===== config.mk =====
export PLATFORM = ihp-sg13g2
export DESIGN_NAME = mp_arbiter
export DESIGN_NICKNAME = d
export VERILOG_FILES = /design/src/rtl/mp_arbiter.sv
export SDC_FILE = /design/constraint.sdc
export NUM_CORES = 1
export LEC_CHECK = 0
export ABC_CLOCK_PERIOD_IN_PS = 1600
export BUFFER_PORTS_ARGS = -buffer_cell sg13g2_buf_2
export CAP_MARGIN = 20
export CORE_MARGIN = 25
export CORE_UTILIZATION = 50
export CTS_BUF_LIST = sg13g2_buf_16
export CTS_CLUSTER_SIZE = 6
export DETAILED_ROUTE_END_ITERATION = 16
export PLACE_DENSITY = 0.9
export SYNTH_ARGS = -nofsm -noshare
export SYNTH_HDL_FRONTEND = slang
export SYNTH_SLANG_ARGS = --single-unit

===== constraint.sdc =====
create_clock -name clk -period 1.6 [get_ports clk]
set_input_delay 0 -clock clk [delete_from_list [all_inputs] [get_ports clk]]
set_output_delay 0 -clock clk [all_outputs]
set_load 0.02 [all_outputs]

===== src/rtl/mp_arbiter.sv =====
// Four-core round-robin arbiter in front of a shared-memory stage. It keeps up to two
// transactions in flight, routes each response back to the core that issued it, and
// returns a timed-out error response if the downstream stage stops answering.
module mp_arbiter #(
    parameter int AW    = 11,
    parameter int DW    = 8,
    parameter int NCORE = 4,
    parameter int TMO   = 15
) (
    input  logic                  clk,
    input  logic                  rst_n,
    input  logic [NCORE-1:0]      c_req,
    output logic [NCORE-1:0]      c_gnt,
    input  logic [NCORE-1:0]      c_we,
    input  logic [4*NCORE-1:0]    c_opcode,
    input  logic [NCORE*AW-1:0]   c_addr,
    input  logic [NCORE*DW-1:0]   c_wdata,
    input  logic [32*NCORE-1:0]   c_burst_id,
    output logic [NCORE-1:0]      c_rvalid,
    output logic                  c_rerr,
    output logic [DW-1:0]         c_rdata,
    output logic                  m_req,
    output logic [1:0]            m_core_id,
    output logic [3:0]            m_opcode,
    output logic                  m_we,
    output logic [AW-1:0]         m_addr,
    output logic [DW-1:0]         m_wdata,
    output logic [31:0]           m_burst_id,
    input  logic                  m_gnt,
    input  logic                  m_rvalid,
    input  logic [DW-1:0]         m_rdata,
    output logic                  err_timeout,
    output logic                  err_unexp,
    output logic [1:0]            outstanding
);

    localparam int WDW = $clog2(TMO + 1);

    // Per-core request fields, unpacked from the flat buses
    logic [3:0]    op_a    [NCORE];
    logic [AW-1:0] addr_a  [NCORE];
    logic [DW-1:0] wdata_a [NCORE];
    logic [31:0]   bid_a   [NCORE];

    // Registered state
    logic [1:0]     rr_q, rr_d;
    logic [1:0]     tag_q [2];
    logic           rd_q, rd_d;
    logic           wr_q, wr_d;
    logic [1:0]     cnt_q, cnt_d;
    logic [WDW-1:0] wd_q, wd_d;
    logic           err_timeout_q, err_timeout_d;
    logic           err_unexp_q, err_unexp_d;

    // Combinational control
    logic       any_req;
    logic       found;
    logic [1:0] cand;
    logic [1:0] sel;
    logic       fifo_empty;
    logic       issue_en;
    logic       req_int;
    logic       push;
    logic       rsp_pop;
    logic       tmo_pop;
    logic       pop;
    logic [1:0] head;

    genvar gi;
    generate
        for (gi = 0; gi < NCORE; gi++) begin : g_unpack
            assign op_a[gi]    = c_opcode[4*gi +: 4];
            assign addr_a[gi]  = c_addr[AW*gi +: AW];
            assign wdata_a[gi] = c_wdata[DW*gi +: DW];
            assign bid_a[gi]   = c_burst_id[32*gi +: 32];
        end
    endgenerate

    // Round-robin search: the core just after the last winner gets first look
    always_comb begin
        found = 1'b0;
        sel   = '0;
        cand  = '0;
        for (int k = 1; k <= NCORE; k++) begin
            cand = rr_q + 2'(k);
            if (!found && c_req[cand]) begin
                found = 1'b1;
                sel   = cand;
            end
        end
    end

    assign any_req    = |c_req;
    assign fifo_empty = (cnt_q == 2'd0);
    // A full FIFO may still accept when a response frees a slot in the same cycle
    assign issue_en   = (cnt_q != 2'd2) || m_rvalid;
    assign req_int    = rst_n && any_req && issue_en;
    assign push       = req_int && m_gnt;
    assign rsp_pop    = rst_n && m_rvalid && !fifo_empty;
    assign tmo_pop    = rst_n && !fifo_empty && !m_rvalid && (wd_q == WDW'(TMO));
    assign pop        = rsp_pop || tmo_pop;
    assign head       = tag_q[rd_q];

    // Downstream request: selected core's fields, zeroed when idle
    always_comb begin
        m_req      = req_int;
        m_core_id  = '0;
        m_opcode   = '0;
        m_we       = 1'b0;
        m_addr     = '0;
        m_wdata    = '0;
        m_burst_id = '0;
        if (req_int) begin
            m_core_id  = sel;
            m_opcode   = op_a[sel];
            m_we       = c_we[sel];
            m_addr     = addr_a[sel];
            m_wdata    = wdata_a[sel];
            m_burst_id = bid_a[sel];
        end
    end

    generate
        for (gi = 0; gi < NCORE; gi++) begin : g_strobe
            assign c_gnt[gi]    = push && (sel == 2'(gi));
            assign c_rvalid[gi] = pop && (head == 2'(gi));
        end
    endgenerate

    assign c_rerr      = tmo_pop;
    assign c_rdata     = rsp_pop ? m_rdata : '0;
    assign err_timeout = err_timeout_q;
    assign err_unexp   = err_unexp_q;
    assign outstanding = cnt_q;

    always_comb begin
        rr_d          = push ? sel : rr_q;
        rd_d          = pop ? ~rd_q : rd_q;
        wr_d          = push ? ~wr_q : wr_q;
        cnt_d         = cnt_q + {1'b0, push} - {1'b0, pop};
        wd_d          = (pop || fifo_empty) ? '0 : wd_q + 1'b1;
        err_timeout_d = err_timeout_q || tmo_pop;
        err_unexp_d   = err_unexp_q || (m_rvalid && fifo_empty);
    end

    always_ff @(posedge clk or negedge rst_n) begin
        if (!rst_n) begin
            rr_q          <= 2'd3;
            rd_q          <= 1'b0;
            wr_q          <= 1'b0;
            cnt_q         <= '0;
            wd_q          <= '0;
            err_timeout_q <= 1'b0;
            err_unexp_q   <= 1'b0;
            for (int i = 0; i < 2; i++) begin
                tag_q[i] <= '0;
            end
        end else begin
            rr_q          <= rr_d;
            rd_q          <= rd_d;
            wr_q          <= wr_d;
            cnt_q         <= cnt_d;
            wd_q          <= wd_d;
            err_timeout_q <= err_timeout_d;
            err_unexp_q   <= err_unexp_d;
            if (push) begin
                tag_q[wr_q] <= sel;
            end
        end
    end

endmodule


==> key figures, run 1 <==
Outcome
  • Status: finished, final reports clean

Clock network
  • CTS root buf: buf_16
  • CTS tree: built
  • Worst skew pair latency: 0.14 ns
  • H-tree depth: 2
  • CTS max path bufs: 2
  • Clock Sinks: 16
  • Clk slew on worst S/H paths: 0.02 ns
  • Total CTS buffers: 5

STA
  • Fmax: 664 MHz
  • Final critical-path setup slack: 0.0943 ns
  • Final hold vios: 0
  • Final Cycle Share: 0.941
  • RSZ-0062 raised after global routing: true
  • Final setup violation count: 0
  • Setup Skew: 0.00155 ns
  • Worst Max-Slew Pin Slew: 0.269 ns
  • Rel. slew slack: 0.893
  • Max-fanout violation count: 0
  • Slew Limit Fails: 0
  • Setup_tns: 0 ns
  • Fin crit period: 1.51 ns

Detailed routing
  • DR top layer: Metal5
  • Routed WL: 26700 µm
  • First-pass DRT Iterations: 5
  • DR DRC count: 0
  • DRT iter0 DRCs: 376
  • Vias/cell: 5.56
  • WL Metal2: 13900 µm
  • Vias: 5242
  • DR WL Metal3: 11900 µm
  • Routed Metal4 length: 924 µm
  • Routed Antenna Nets: 0
  • DR WL/cell: 28.3 µm

Global route
  • Largest net degree at the start of global routing: 9
  • Global Route Usage Sum: 0.112
  • Initial antenna violation count: 0
  • Number of global-route vias before repair: 5098
  • Global-route wire length before repair: 37000 µm
  • GRT overflow: 0

Floorplan
  • Die width: 172 µm
  • Ports: 320
  • Core area: 14200 µm²
  • Die Y: 172 µm
  • Die area: 29600 µm²
  • # Taps: 0
  • FP Rows: 31
  • Initial Util: 0.523

Logic synthesis
  • Count leader, synth: inv_1
  • Mean cell area of the mapped netlist: 13.3 µm²
  • Count of cell types in the netlist: 31
  • Commonest cells post-synth: inv_1 (117), nand4_1 (113), mux2_1 (97), o21ai_1 (60), buf_8 (30)
  • Synth top area cells: mux2_1 (24%), nand4_1 (17%), dfrbpq_1 (11%)
  • Synth area leader: mux2_1
  • Post-Syn Instances: 559
  • Synthesized Nets: 799
  • Register area share after synthesis: 0.105
  • Synthesized area: 7440 µm²
  • Share of the synthesized area in the top cell type: 0.237
  • Post-synthesis register bit count: 16
  • Yosys warning total: 1
  • Most used DFF post-synth: dfrbpq_1

Power
  • Design Power: 5.24 mW
  • Power per Cell Area: 510 nW/µm²
  • Leakage: 330 nW
  • Peak supply drop: 9650 µV

Job
  • Max Cap Violations: 0

Critical path
  • R2R Path End: rr_q[1]
  • CP Data Arrival Time: 1.51 ns
  • Top delay family on crit path: buffers and inverters
  • Crit path to: m_burst_id[18]
  • WP depth: 9
  • R2r setup slk: 0.34 ns
  • Reg2Reg Depth: 6
  • Crit path kind: register to output pin
  • Crit path cell chain: and2_2 > a221oi_1 > buf_2 > buf_8 > buf_1 > nand4_1 > mux2_1 > o21ai_1 > buf_2
  • Crit. End Element: output pin
  • Worst path required time: 1.60 ns
  • Slowest-stage cell, CP: a221oi_1
  • Buffer and inverter count on the worst path: 4
  • Critical Path Most Common Cell: buf_2
  • Startpoint Class: register
  • CP max stage delay: 0.20 ns
  • Worst setup path start: rr_q[0]
  • Worst r2r src: outstanding[1]
  • Max Fanout on Critical Path: 8

Final layout
  • Final net count: 1184
  • Share of cells above drive strength 1: 0.400
  • Antenna Cells: 0
  • Core Util, Final: 0.722
  • Area Overhead vs Synth: 38.0%
  • Fillers: 698
  • Post-Layout Cell Count: 942

Placed design
  • Placed wire-length estimate: 23200 µm
  • Dpl ws: 0.145 ns
  • Dpl cells: 931
  • Final GP Congestion: 0.612
  • Number of buffers added on ports: 319

Hold path
  • Worst min-delay path class: input port to register
## sequential cells by signal (all words and copies together), names as in the netlist
signal and flops:
wr_q 1, err_timeout 1, tag_q 4, rr_q 2
wd_q 4, err_unexp 1, rd_q 1, outstanding 2
## metal layers
layer,global-route usage,up-vias
Metal1,-,2727
Metal2,0.283,2340
Metal3,0.176,172
Metal4,0.00184,3
Metal5,0,-
## worst register-to-register path, delay by kind of cell, from the launching register on
family / cells / stage delay, ns
simple gates: 2 / 0.33
mux: 1 / 0.17
compound gates: 1 / 0.07
buf+inv: 2 / 0.33
flops: 1 / 0.22
## layout make-up
type                       instances  area (µm²)  share of cell area
multi-input combinational        363        4660               0.454
timing repair buffer             441        3960               0.386
clock buffer                       5         227              0.0221
sequential                        16         784              0.0763
inverter                         117         639              0.0622
## worst min-delay path by stage
stage                          start    endpoint  slack, ns  cells after the start
final                       m_rvalid   err_unexp       0.07                      2
after global routing        m_rvalid   err_unexp       0.07                      2
after CTS                   m_rvalid   err_unexp       0.06                      2
after detailed placement  m_rdata[2]  c_rdata[2]       0.21                      3
after global placement      m_rvalid   err_unexp       0.20                      2
after floorplan             m_rvalid      c_rerr       0.07                      1
## cell usage in the layout (no fill, tap or decap)
| cell | n |
|---|---|
| xor2_1 | 2 |
| xnor2_1 | 6 |
| o21ai_1 | 60 |
| a22oi_1 | 5 |
| a221oi_1 | 1 |
| buf_1 | 94 |
| mux2_1 | 97 |
| buf_16 | 5 |
| and4_1 | 1 |
| nor2b_1 | 4 |
| a21oi_1 | 1 |
| buf_2 | 336 |
| nand2b_1 | 2 |
| mux2_2 | 20 |
| buf_8 | 8 |
| inv_1 | 116 |
| nor3_1 | 5 |
| and3_1 | 1 |
| dfrbpq_1 | 16 |
| nand3_1 | 4 |
| nand2_2 | 1 |
| nand2_1 | 4 |
| or4_2 | 1 |
| and2_2 | 1 |
| a21o_1 | 3 |
| and2_1 | 13 |
| nand4_1 | 113 |
| inv_2 | 1 |
| nor2_1 | 14 |
| a21oi_2 | 1 |
| buf_4 | 3 |
| or2_1 | 3 |
## cells by family after synthesis
kind of cell,count (synthesis),synth area share
AND/OR/NAND/NOR,167,0.230
multiplexers,117,0.290
AO/OA/AOI/OAI,71,0.0907
XOR/XNOR,8,0.0156
flip-flops,16,0.105
buffers and inverters,180,0.269
## stage by stage
| step | cell area, µm² | hold WS (ns) |
|---|---|---|
| floorplan | 7440 | 0.0651 |
| global placement | 9860 | 0.202 |
| detailed placement | 9870 | 0.211 |
| CTS | 10100 | 0.0552 |
| global route | 10300 | 0.0684 |
| finish | 10300 | 0.0703 |
## where the power goes
part,internal (mW),total [mW],switching [mW]
combinational,1.91,3.78,1.87
sequential,0.761,0.862,0.101
clock,0.453,0.596,0.142
## timing repair
| action | in CTS | in global routing |
|---|---|---|
| hold endpoints to repair | 0 | 0 |
| setup buffers | 0 | 7 |
| gates cloned | 0 | 0 |
| pin swaps | 0 | 9 |
| hold buffers | 0 | 0 |
| setup endpoints to repair | 23 | 39 |
| resized for setup | 1 | 25 |
Power figures use the tool's default switching activity.
==> run 2: changes to the inputs <==
RECOVER_POWER = 25   (was not set)
==> key figures, run 2 (same netlist as run 1, synthesis figures left out) <==
Critical path
  • Crit path cell chain: and2_2 > a221oi_1 > buf_2 > buf_8 > buf_1 > nand4_1 > mux2_1 > o21ai_1 > buf_2 (unchanged)
  • Slowest-stage cell, CP: a221oi_1 (unchanged)
  • Crit path kind: register to output pin (unchanged)
  • Max Fanout on Critical Path: 8 (unchanged)
  • Critical Path Most Common Cell: buf_2 (unchanged)
  • CP max stage delay: 0.20 ns (about the same)
  • Buffer and inverter count on the worst path: 4 (unchanged)
  • Worst r2r src: outstanding[1] (unchanged)
  • Crit. End Element: output pin (unchanged)
  • Top delay family on crit path: buffers and inverters (unchanged)
  • Worst path required time: 1.60 ns (about the same)
  • CP Data Arrival Time: 1.51 ns (about the same)
  • Startpoint Class: register (unchanged)
  • Worst setup path start: rr_q[0] (unchanged)

Power
  • Power per Cell Area: 510 nW/µm² (about the same)
  • Switching pwr: 2.11 mW (about the same)
  • Leakage: 330 nW (about the same)
  • Logic pwr share: 0.721 (was 0.722)
  • Int Pwr: 3.12 mW (was 3.13 mW)
  • Peak supply drop: 9650 µV (about the same)
  • Switching Fraction: 0.403 (about the same)
  • Sequential power share: 0.165 (about the same)
  • Clock power share: 0.114 (about the same)

Global route
  • Number of global-route vias before repair: 5098 (unchanged)
  • Initial antenna violation count: 0 (unchanged)
  • Grt Metal3 use: 0.176 (unchanged)
  • GRT Metal4 Usage: 0.00184 (unchanged)
  • Routing usage on Metal2: 0.283 (unchanged)
  • GRT overflow: 0 (unchanged)
  • Largest net degree at the start of global routing: 9 (unchanged)
  • Global-route wire length before repair: 37000 µm (unchanged)
  • Global Route Usage Sum: 0.112 (unchanged)
  • Grt peak-use layer: Metal2 (unchanged)

Final layout
  • Fillers: 702 (was 698)
  • Core Util, Final: 0.721 (was 0.722)
  • Antenna Cells: 0 (unchanged)
  • Final net count: 1184 (unchanged)
  • Most frequent cells in the layout: buf_2 (331), inv_1 (116), nand4_1 (113) (was buf_2 (336), inv_1 (116), nand4_1 (113))
  • Top Registers: tag_q (4), wd_q (4) (unchanged)
  • Area Overhead vs Synth: 37.9% (was 38.0%)
  • Share of cells above drive strength 1: 0.395 (was 0.400)
  • Commonest non-fill, non-tap cell in the layout: buf_2 (unchanged)

Floorplan
  • Die area: 29600 µm² (unchanged)
  • # Taps: 0 (unchanged)
  • Core area: 14200 µm² (unchanged)
  • Initial Util: 0.523 (unchanged)
  • Ports: 320 (unchanged)
  • FP Rows: 31 (unchanged)
  • Die width: 172 µm (unchanged)
  • Die Y: 172 µm (unchanged)

Job
  • Max Cap Violations: 0 (unchanged)

STA
  • Setup_tns: 0 ns (unchanged)
  • Fmax: 664 MHz (about the same)
  • RSZ-0062 raised after global routing: true (unchanged)
  • Worst Max-Slew Pin Slew: 0.268 ns (was 0.269 ns)
  • Fin crit period: 1.51 ns (about the same)
  • Slew Limit Fails: 0 (unchanged)
  • Final setup violation count: 0 (unchanged)
  • Final hold vios: 0 (unchanged)
  • Setup Skew: 0.00162 ns (was 0.00155 ns)
  • Max-fanout violation count: 0 (unchanged)
  • Final Cycle Share: 0.942 (was 0.941)
  • Rel. slew slack: 0.893 (about the same)

Detailed routing
  • DR WL/cell: 28.3 µm (about the same)
  • DRT iter0 DRCs: 367 (was 376)
  • Vias/cell: 5.57 (was 5.56)
  • First-pass DRT Iterations: 4 (was 5)
  • Routed WL: 26700 µm (about the same)
  • DR DRC count: 0 (unchanged)
  • Routed Antenna Nets: 0 (unchanged)
  • Vias: 5250 (was 5242)

Placed design
  • Final GP Congestion: 0.612 (unchanged)
  • Placed wire-length estimate: 23200 µm (unchanged)
  • Number of buffers added on ports: 319 (unchanged)

Clock network
  • Clock Sinks: 16 (unchanged)
  • CTS max path bufs: 2 (unchanged)
  • CTS tree: built (unchanged)
  • H-tree depth: 2 (unchanged)
  • CTS root buf: buf_16 (unchanged)
  • Clk slew on worst S/H paths: 0.02 ns (about the same)
  • Worst skew pair latency: 0.13 ns (was 0.14 ns)
  • Total CTS buffers: 5 (unchanged)

Outcome
  • Status: finished, final reports clean (unchanged)

Hold path
  • Worst min-delay path class: input port to register (unchanged)
  • Hold Crit Start: m_rvalid (unchanged)
-- run 2: cell types whose count changed in the layout (fill, tap and decap cells not counted) --
cell / change
buf_1: +5
buf_2: -5
-- run 2: final cells by class --
class	count	area, µm²	area share
Inverter	117	639	0.0622
Multi-Input combinational cell	363	4660	0.454
Sequential cell	16	784	0.0764
Clock buffer	5	227	0.0221
Timing Repair Buffer	441	3950	0.385
-- run 2: power groups by stage --
stage	registers [mW]	logic [mW]	clock network (mW)
detailed placement	0.860	3.57	0
finish	0.862	3.77	0.596
global placement	0.855	3.50	0
global route	0.878	4.05	0.614
floorplan	0.853	3.06	0
CTS	0.861	3.59	0.599
-- run 2: final timing paths --
| path | endpoint | slack (ns) | depth (start not counted) |
|---|---|---|---|
| worst max register to register | rr_q[1] | 0.34 | 6 |
| worst max-delay path | m_burst_id[18] | 0.09 | 9 |
| min in group asynchronous | err_unexp | 0.17 | 1 |
| worst min-delay path | err_unexp | 0.07 | 2 |
| max in group asynchronous | rr_q[1] | 1.18 | 2 |
| worst min register to register | err_unexp | 0.29 | 1 |
-- run 2: repair_timing --
action | 4_1_cts | 5_1_grt
pin swaps | 0 | 9
endpoints found under the setup margin | 23 | 39
hold buffers | 0 | 0
gates resized for setup | 1 | 25
setup buffers | 0 | 7
-- run 2: metrics by stage --
step / setup WS [ns] / hold slack, ns / cells / cell area [µm²] / total power [mW]
after global routing: -0.0451 / 0.0684 / 942 / 10300 / 5.54
after floorplan: 0.379 / 0.0651 / 559 / 7440 / 3.91
after CTS: 0.00824 / 0.0552 / 936 / 10100 / 5.05
after detailed placement: 0.145 / 0.211 / 931 / 9870 / 4.43
after global placement: 0.265 / 0.202 / 930 / 9860 / 4.36
final: 0.0928 / 0.0700 / 942 / 10300 / 5.23
-- run 2: layer usage --
| layer | vias to the layer above | routed length, µm |
|---|---|---|
| Metal3 | 168 | 11900 |
| Metal5 | - | 7 |
| Metal1 | 2727 | - |
| Metal2 | 2352 | 13900 |
| Metal4 | 3 | 894 |
==> run 3: changes to the inputs <==
ABC_CLOCK_PERIOD_IN_PS = 1500   (was 1600)
CORE_UTILIZATION = 46   (was 50)
PLACE_DENSITY = 0.83   (was 0.9)
clock period = 1.5 ns   (was 1.6 ns; I/O delays follow)
==> key figures, run 3 (same netlist as run 1, synthesis figures left out) <==
Outcome
  • Status: finished, final reports clean (unchanged)

Detailed routing
  • DR WL/cell: 28.1 µm (was 28.3 µm)
  • Vias/cell: 5.48 (was 5.57)
  • DRT iter0 DRCs: 301 (was 367)
  • Routed Antenna Nets: 0 (unchanged)
  • DR DRC count: 0 (unchanged)
  • First-pass DRT Iterations: 4 (unchanged)
  • Vias: 5039 (was 5250)
  • Routed WL: 25800 µm (was 26700 µm)

Global route
  • Number of global-route vias before repair: 5016 (was 5098)
  • Initial antenna violation count: 0 (unchanged)
  • Largest net degree at the start of global routing: 9 (unchanged)
  • Global Route Usage Sum: 0.104 (was 0.112)
  • GRT overflow: 0 (unchanged)
  • Global-route wire length before repair: 36600 µm (was 37000 µm)

Power
  • Peak supply drop: 8460 µV (was 9650 µV)
  • Leakage: 422 nW (was 330 nW)
  • Power per Cell Area: 543 nW/µm² (was 510 nW/µm²)

Final layout
  • Share of cells above drive strength 1: 0.426 (was 0.395)
  • Post-Layout Cell Count: 920 (was 942)
  • Commonest non-fill, non-tap cell in the layout: buf_2 (unchanged)
  • Flip-flop and latch area: 787 µm² (was 784 µm²)
  • Most frequent cells in the layout: buf_2 (343), inv_1 (117), nand4_1 (113) (was buf_2 (331), inv_1 (116), nand4_1 (113))
  • Top Registers: tag_q (4), wd_q (4) (unchanged)
  • Fillers: 899 (was 702)
  • Area Overhead vs Synth: 36.3% (was 37.9%)
  • Core Util, Final: 0.642 (was 0.721)
  • Design area: 10100 µm² (was 10300 µm²)
  • Final net count: 1162 (was 1184)
  • Antenna Cells: 0 (unchanged)
  • Multi-input logic area: 4660 µm² (unchanged)

STA
  • Final setup violation count: 0 (unchanged)
  • Final hold vios: 0 (unchanged)
  • Fmax: 701 MHz
  • Worst Max-Slew Pin Slew: 0.307 ns (was 0.268 ns)
  • Slew Limit Fails: 0 (unchanged)
  • RSZ-0062 raised after global routing: true (unchanged)
  • Fin crit period: 1.43 ns
  • Max-fanout violation count: 0 (unchanged)
  • Rel. slew slack: 0.878 (was 0.893)
  • Setup Skew: 0.00171 ns (was 0.00162 ns)
  • Setup_tns: 0 ns (unchanged)
  • Final Cycle Share: 0.951

Placed design
  • Placed wire-length estimate: 22800 µm (was 23200 µm)
  • Placed cell area: 9800 µm² (was 9870 µm²)
  • Final GP Congestion: 0.628 (was 0.612)
  • Dpl cells: 912 (was 931)
  • Number of buffers added on ports: 319 (unchanged)

Critical path
  • Crit. End Element: output pin (unchanged)
  • Crit path kind: register to output pin (unchanged)
  • CP Data Arrival Time: 1.43 ns (was 1.51 ns)
  • Worst r2r src: outstanding[1] (unchanged)
  • R2r setup slk: 0.35 ns (was 0.34 ns)
  • Reg2Reg Depth: 6 (unchanged)
  • Startpoint Class: register (unchanged)
  • Slowest-stage cell, CP: dfrbpq_2 (was a221oi_1)
  • Crit path cell chain: and2_2 > a221oi_1 > buf_2 > buf_2 > buf_2 > nand4_1 > mux2_1 > o21ai_1 > buf_2 (was and2_2 > a221oi_1 > buf_2 > buf_8 > buf_1 > nand4_1 > mux2_1 > o21ai_1 > buf_2)
  • Max Fanout on Critical Path: 8 (unchanged)
  • CP max stage delay: 0.19 ns (was 0.20 ns)
  • Critical Path Most Common Cell: buf_2 (unchanged)
  • R2R Path End: rr_q[1] (unchanged)
  • Worst path required time: 1.50 ns (was 1.60 ns)

Job
  • Max Cap Violations: 0 (unchanged)

Clock network
  • Hold-fix buffers at CTS: 0 (unchanged)
  • CTS root buf: buf_16 (unchanged)
  • CTS tree: built (unchanged)
  • Worst skew pair latency: 0.13 ns (about the same)
  • Clock Sinks: 16 (unchanged)
  • Total CTS buffers: 5 (unchanged)
  • H-tree depth: 2 (unchanged)
  • Clk slew on worst S/H paths: 0.02 ns (about the same)
  • CTS max path bufs: 2 (unchanged)

Floorplan
  • Core area: 15800 µm² (was 14200 µm²)
  • Die area: 31400 µm² (was 29600 µm²)
  • FP Rows: 33 (was 31)
  • Initial Util: 0.471 (was 0.523)
  • # Taps: 0 (unchanged)
  • Die width: 177 µm (was 172 µm)
  • Ports: 320 (unchanged)
  • Die Y: 177 µm (was 172 µm)

Hold path
  • Worst min-delay path class: input port to register (unchanged)
  • Hold Crit Start: m_rvalid (unchanged)
  • Min-Delay Path Depth: 2 (unchanged)
  • Hold endpoint: err_unexp (unchanged)
[run 3: cell types whose count changed in the layout (fill, tap and decap cells not counted), sizes merged]
cell / change
buf: -22
[run 3: layer usage]
layer	share of wire	GRT usage	routed length (µm)
Metal2	0.55	0.267	14100
Metal3	0.43	0.160	11200
Metal4	0.019	0.00100	486
Metal5	0	0	0
[run 3: area by class of cell]
class / count / share of cell area
multi-input cells: 363 / 0.459
flip-flops and latches: 16 / 0.0777
inverters: 117 / 0.0628
clock buffers: 5 / 0.0224
repair buffers: 419 / 0.378
[run 3: where the power goes]
part           internal, mW  switching (mW)
logic                  2.01            1.94
registers             0.817           0.107
clock network         0.484           0.144
[run 3: worst max-delay path: cells and delay by family, from the launching register on]
family	cells	cell delay, ns
buffers and inverters	4	0.50
AO/OA/AOI/OAI	2	0.24
AND/OR/NAND/NOR	2	0.21
flip-flops	1	0.19
multiplexers	1	0.15
[run 3: worst max path at each step]
stage	startpoint	end	slack, ns	cells past startpoint
final	rr_q[0]	m_burst_id[19]	0.07	9
after global routing	rr_q[0]	m_burst_id[18]	-0.02	9
after CTS	rr_q[0]	m_wdata[0]	0.005	8
after detailed placement	rr_q[0]	m_burst_id[12]	0.13	9
after global placement	rr_q[0]	m_burst_id[27]	0.18	8
after floorplan	outstanding[0]	m_addr[3]	0.28	10
[run 3: what timing repair did]
action | CTS | global route
pin swaps | 0 | 18
resized for setup | 4 | 32
endpoints found under the setup margin | 11 | 55
setup buffers | 1 | 2
gates cloned | 0 | 0
[run 3: per-stage QoR]
| stage | power (mW) | hold WS (ns) | setup slack (ns) |
|---|---|---|---|
| floorplan | 4.17 | 0.0651 | 0.279 |
| global placement | 4.70 | 0.208 | 0.183 |
| detailed placement | 4.74 | 0.211 | 0.134 |
| CTS | 5.42 | 0.0699 | 0.00488 |
| global route | 5.84 | 0.0721 | -0.0229 |
| finish | 5.50 | 0.0757 | 0.0736 |
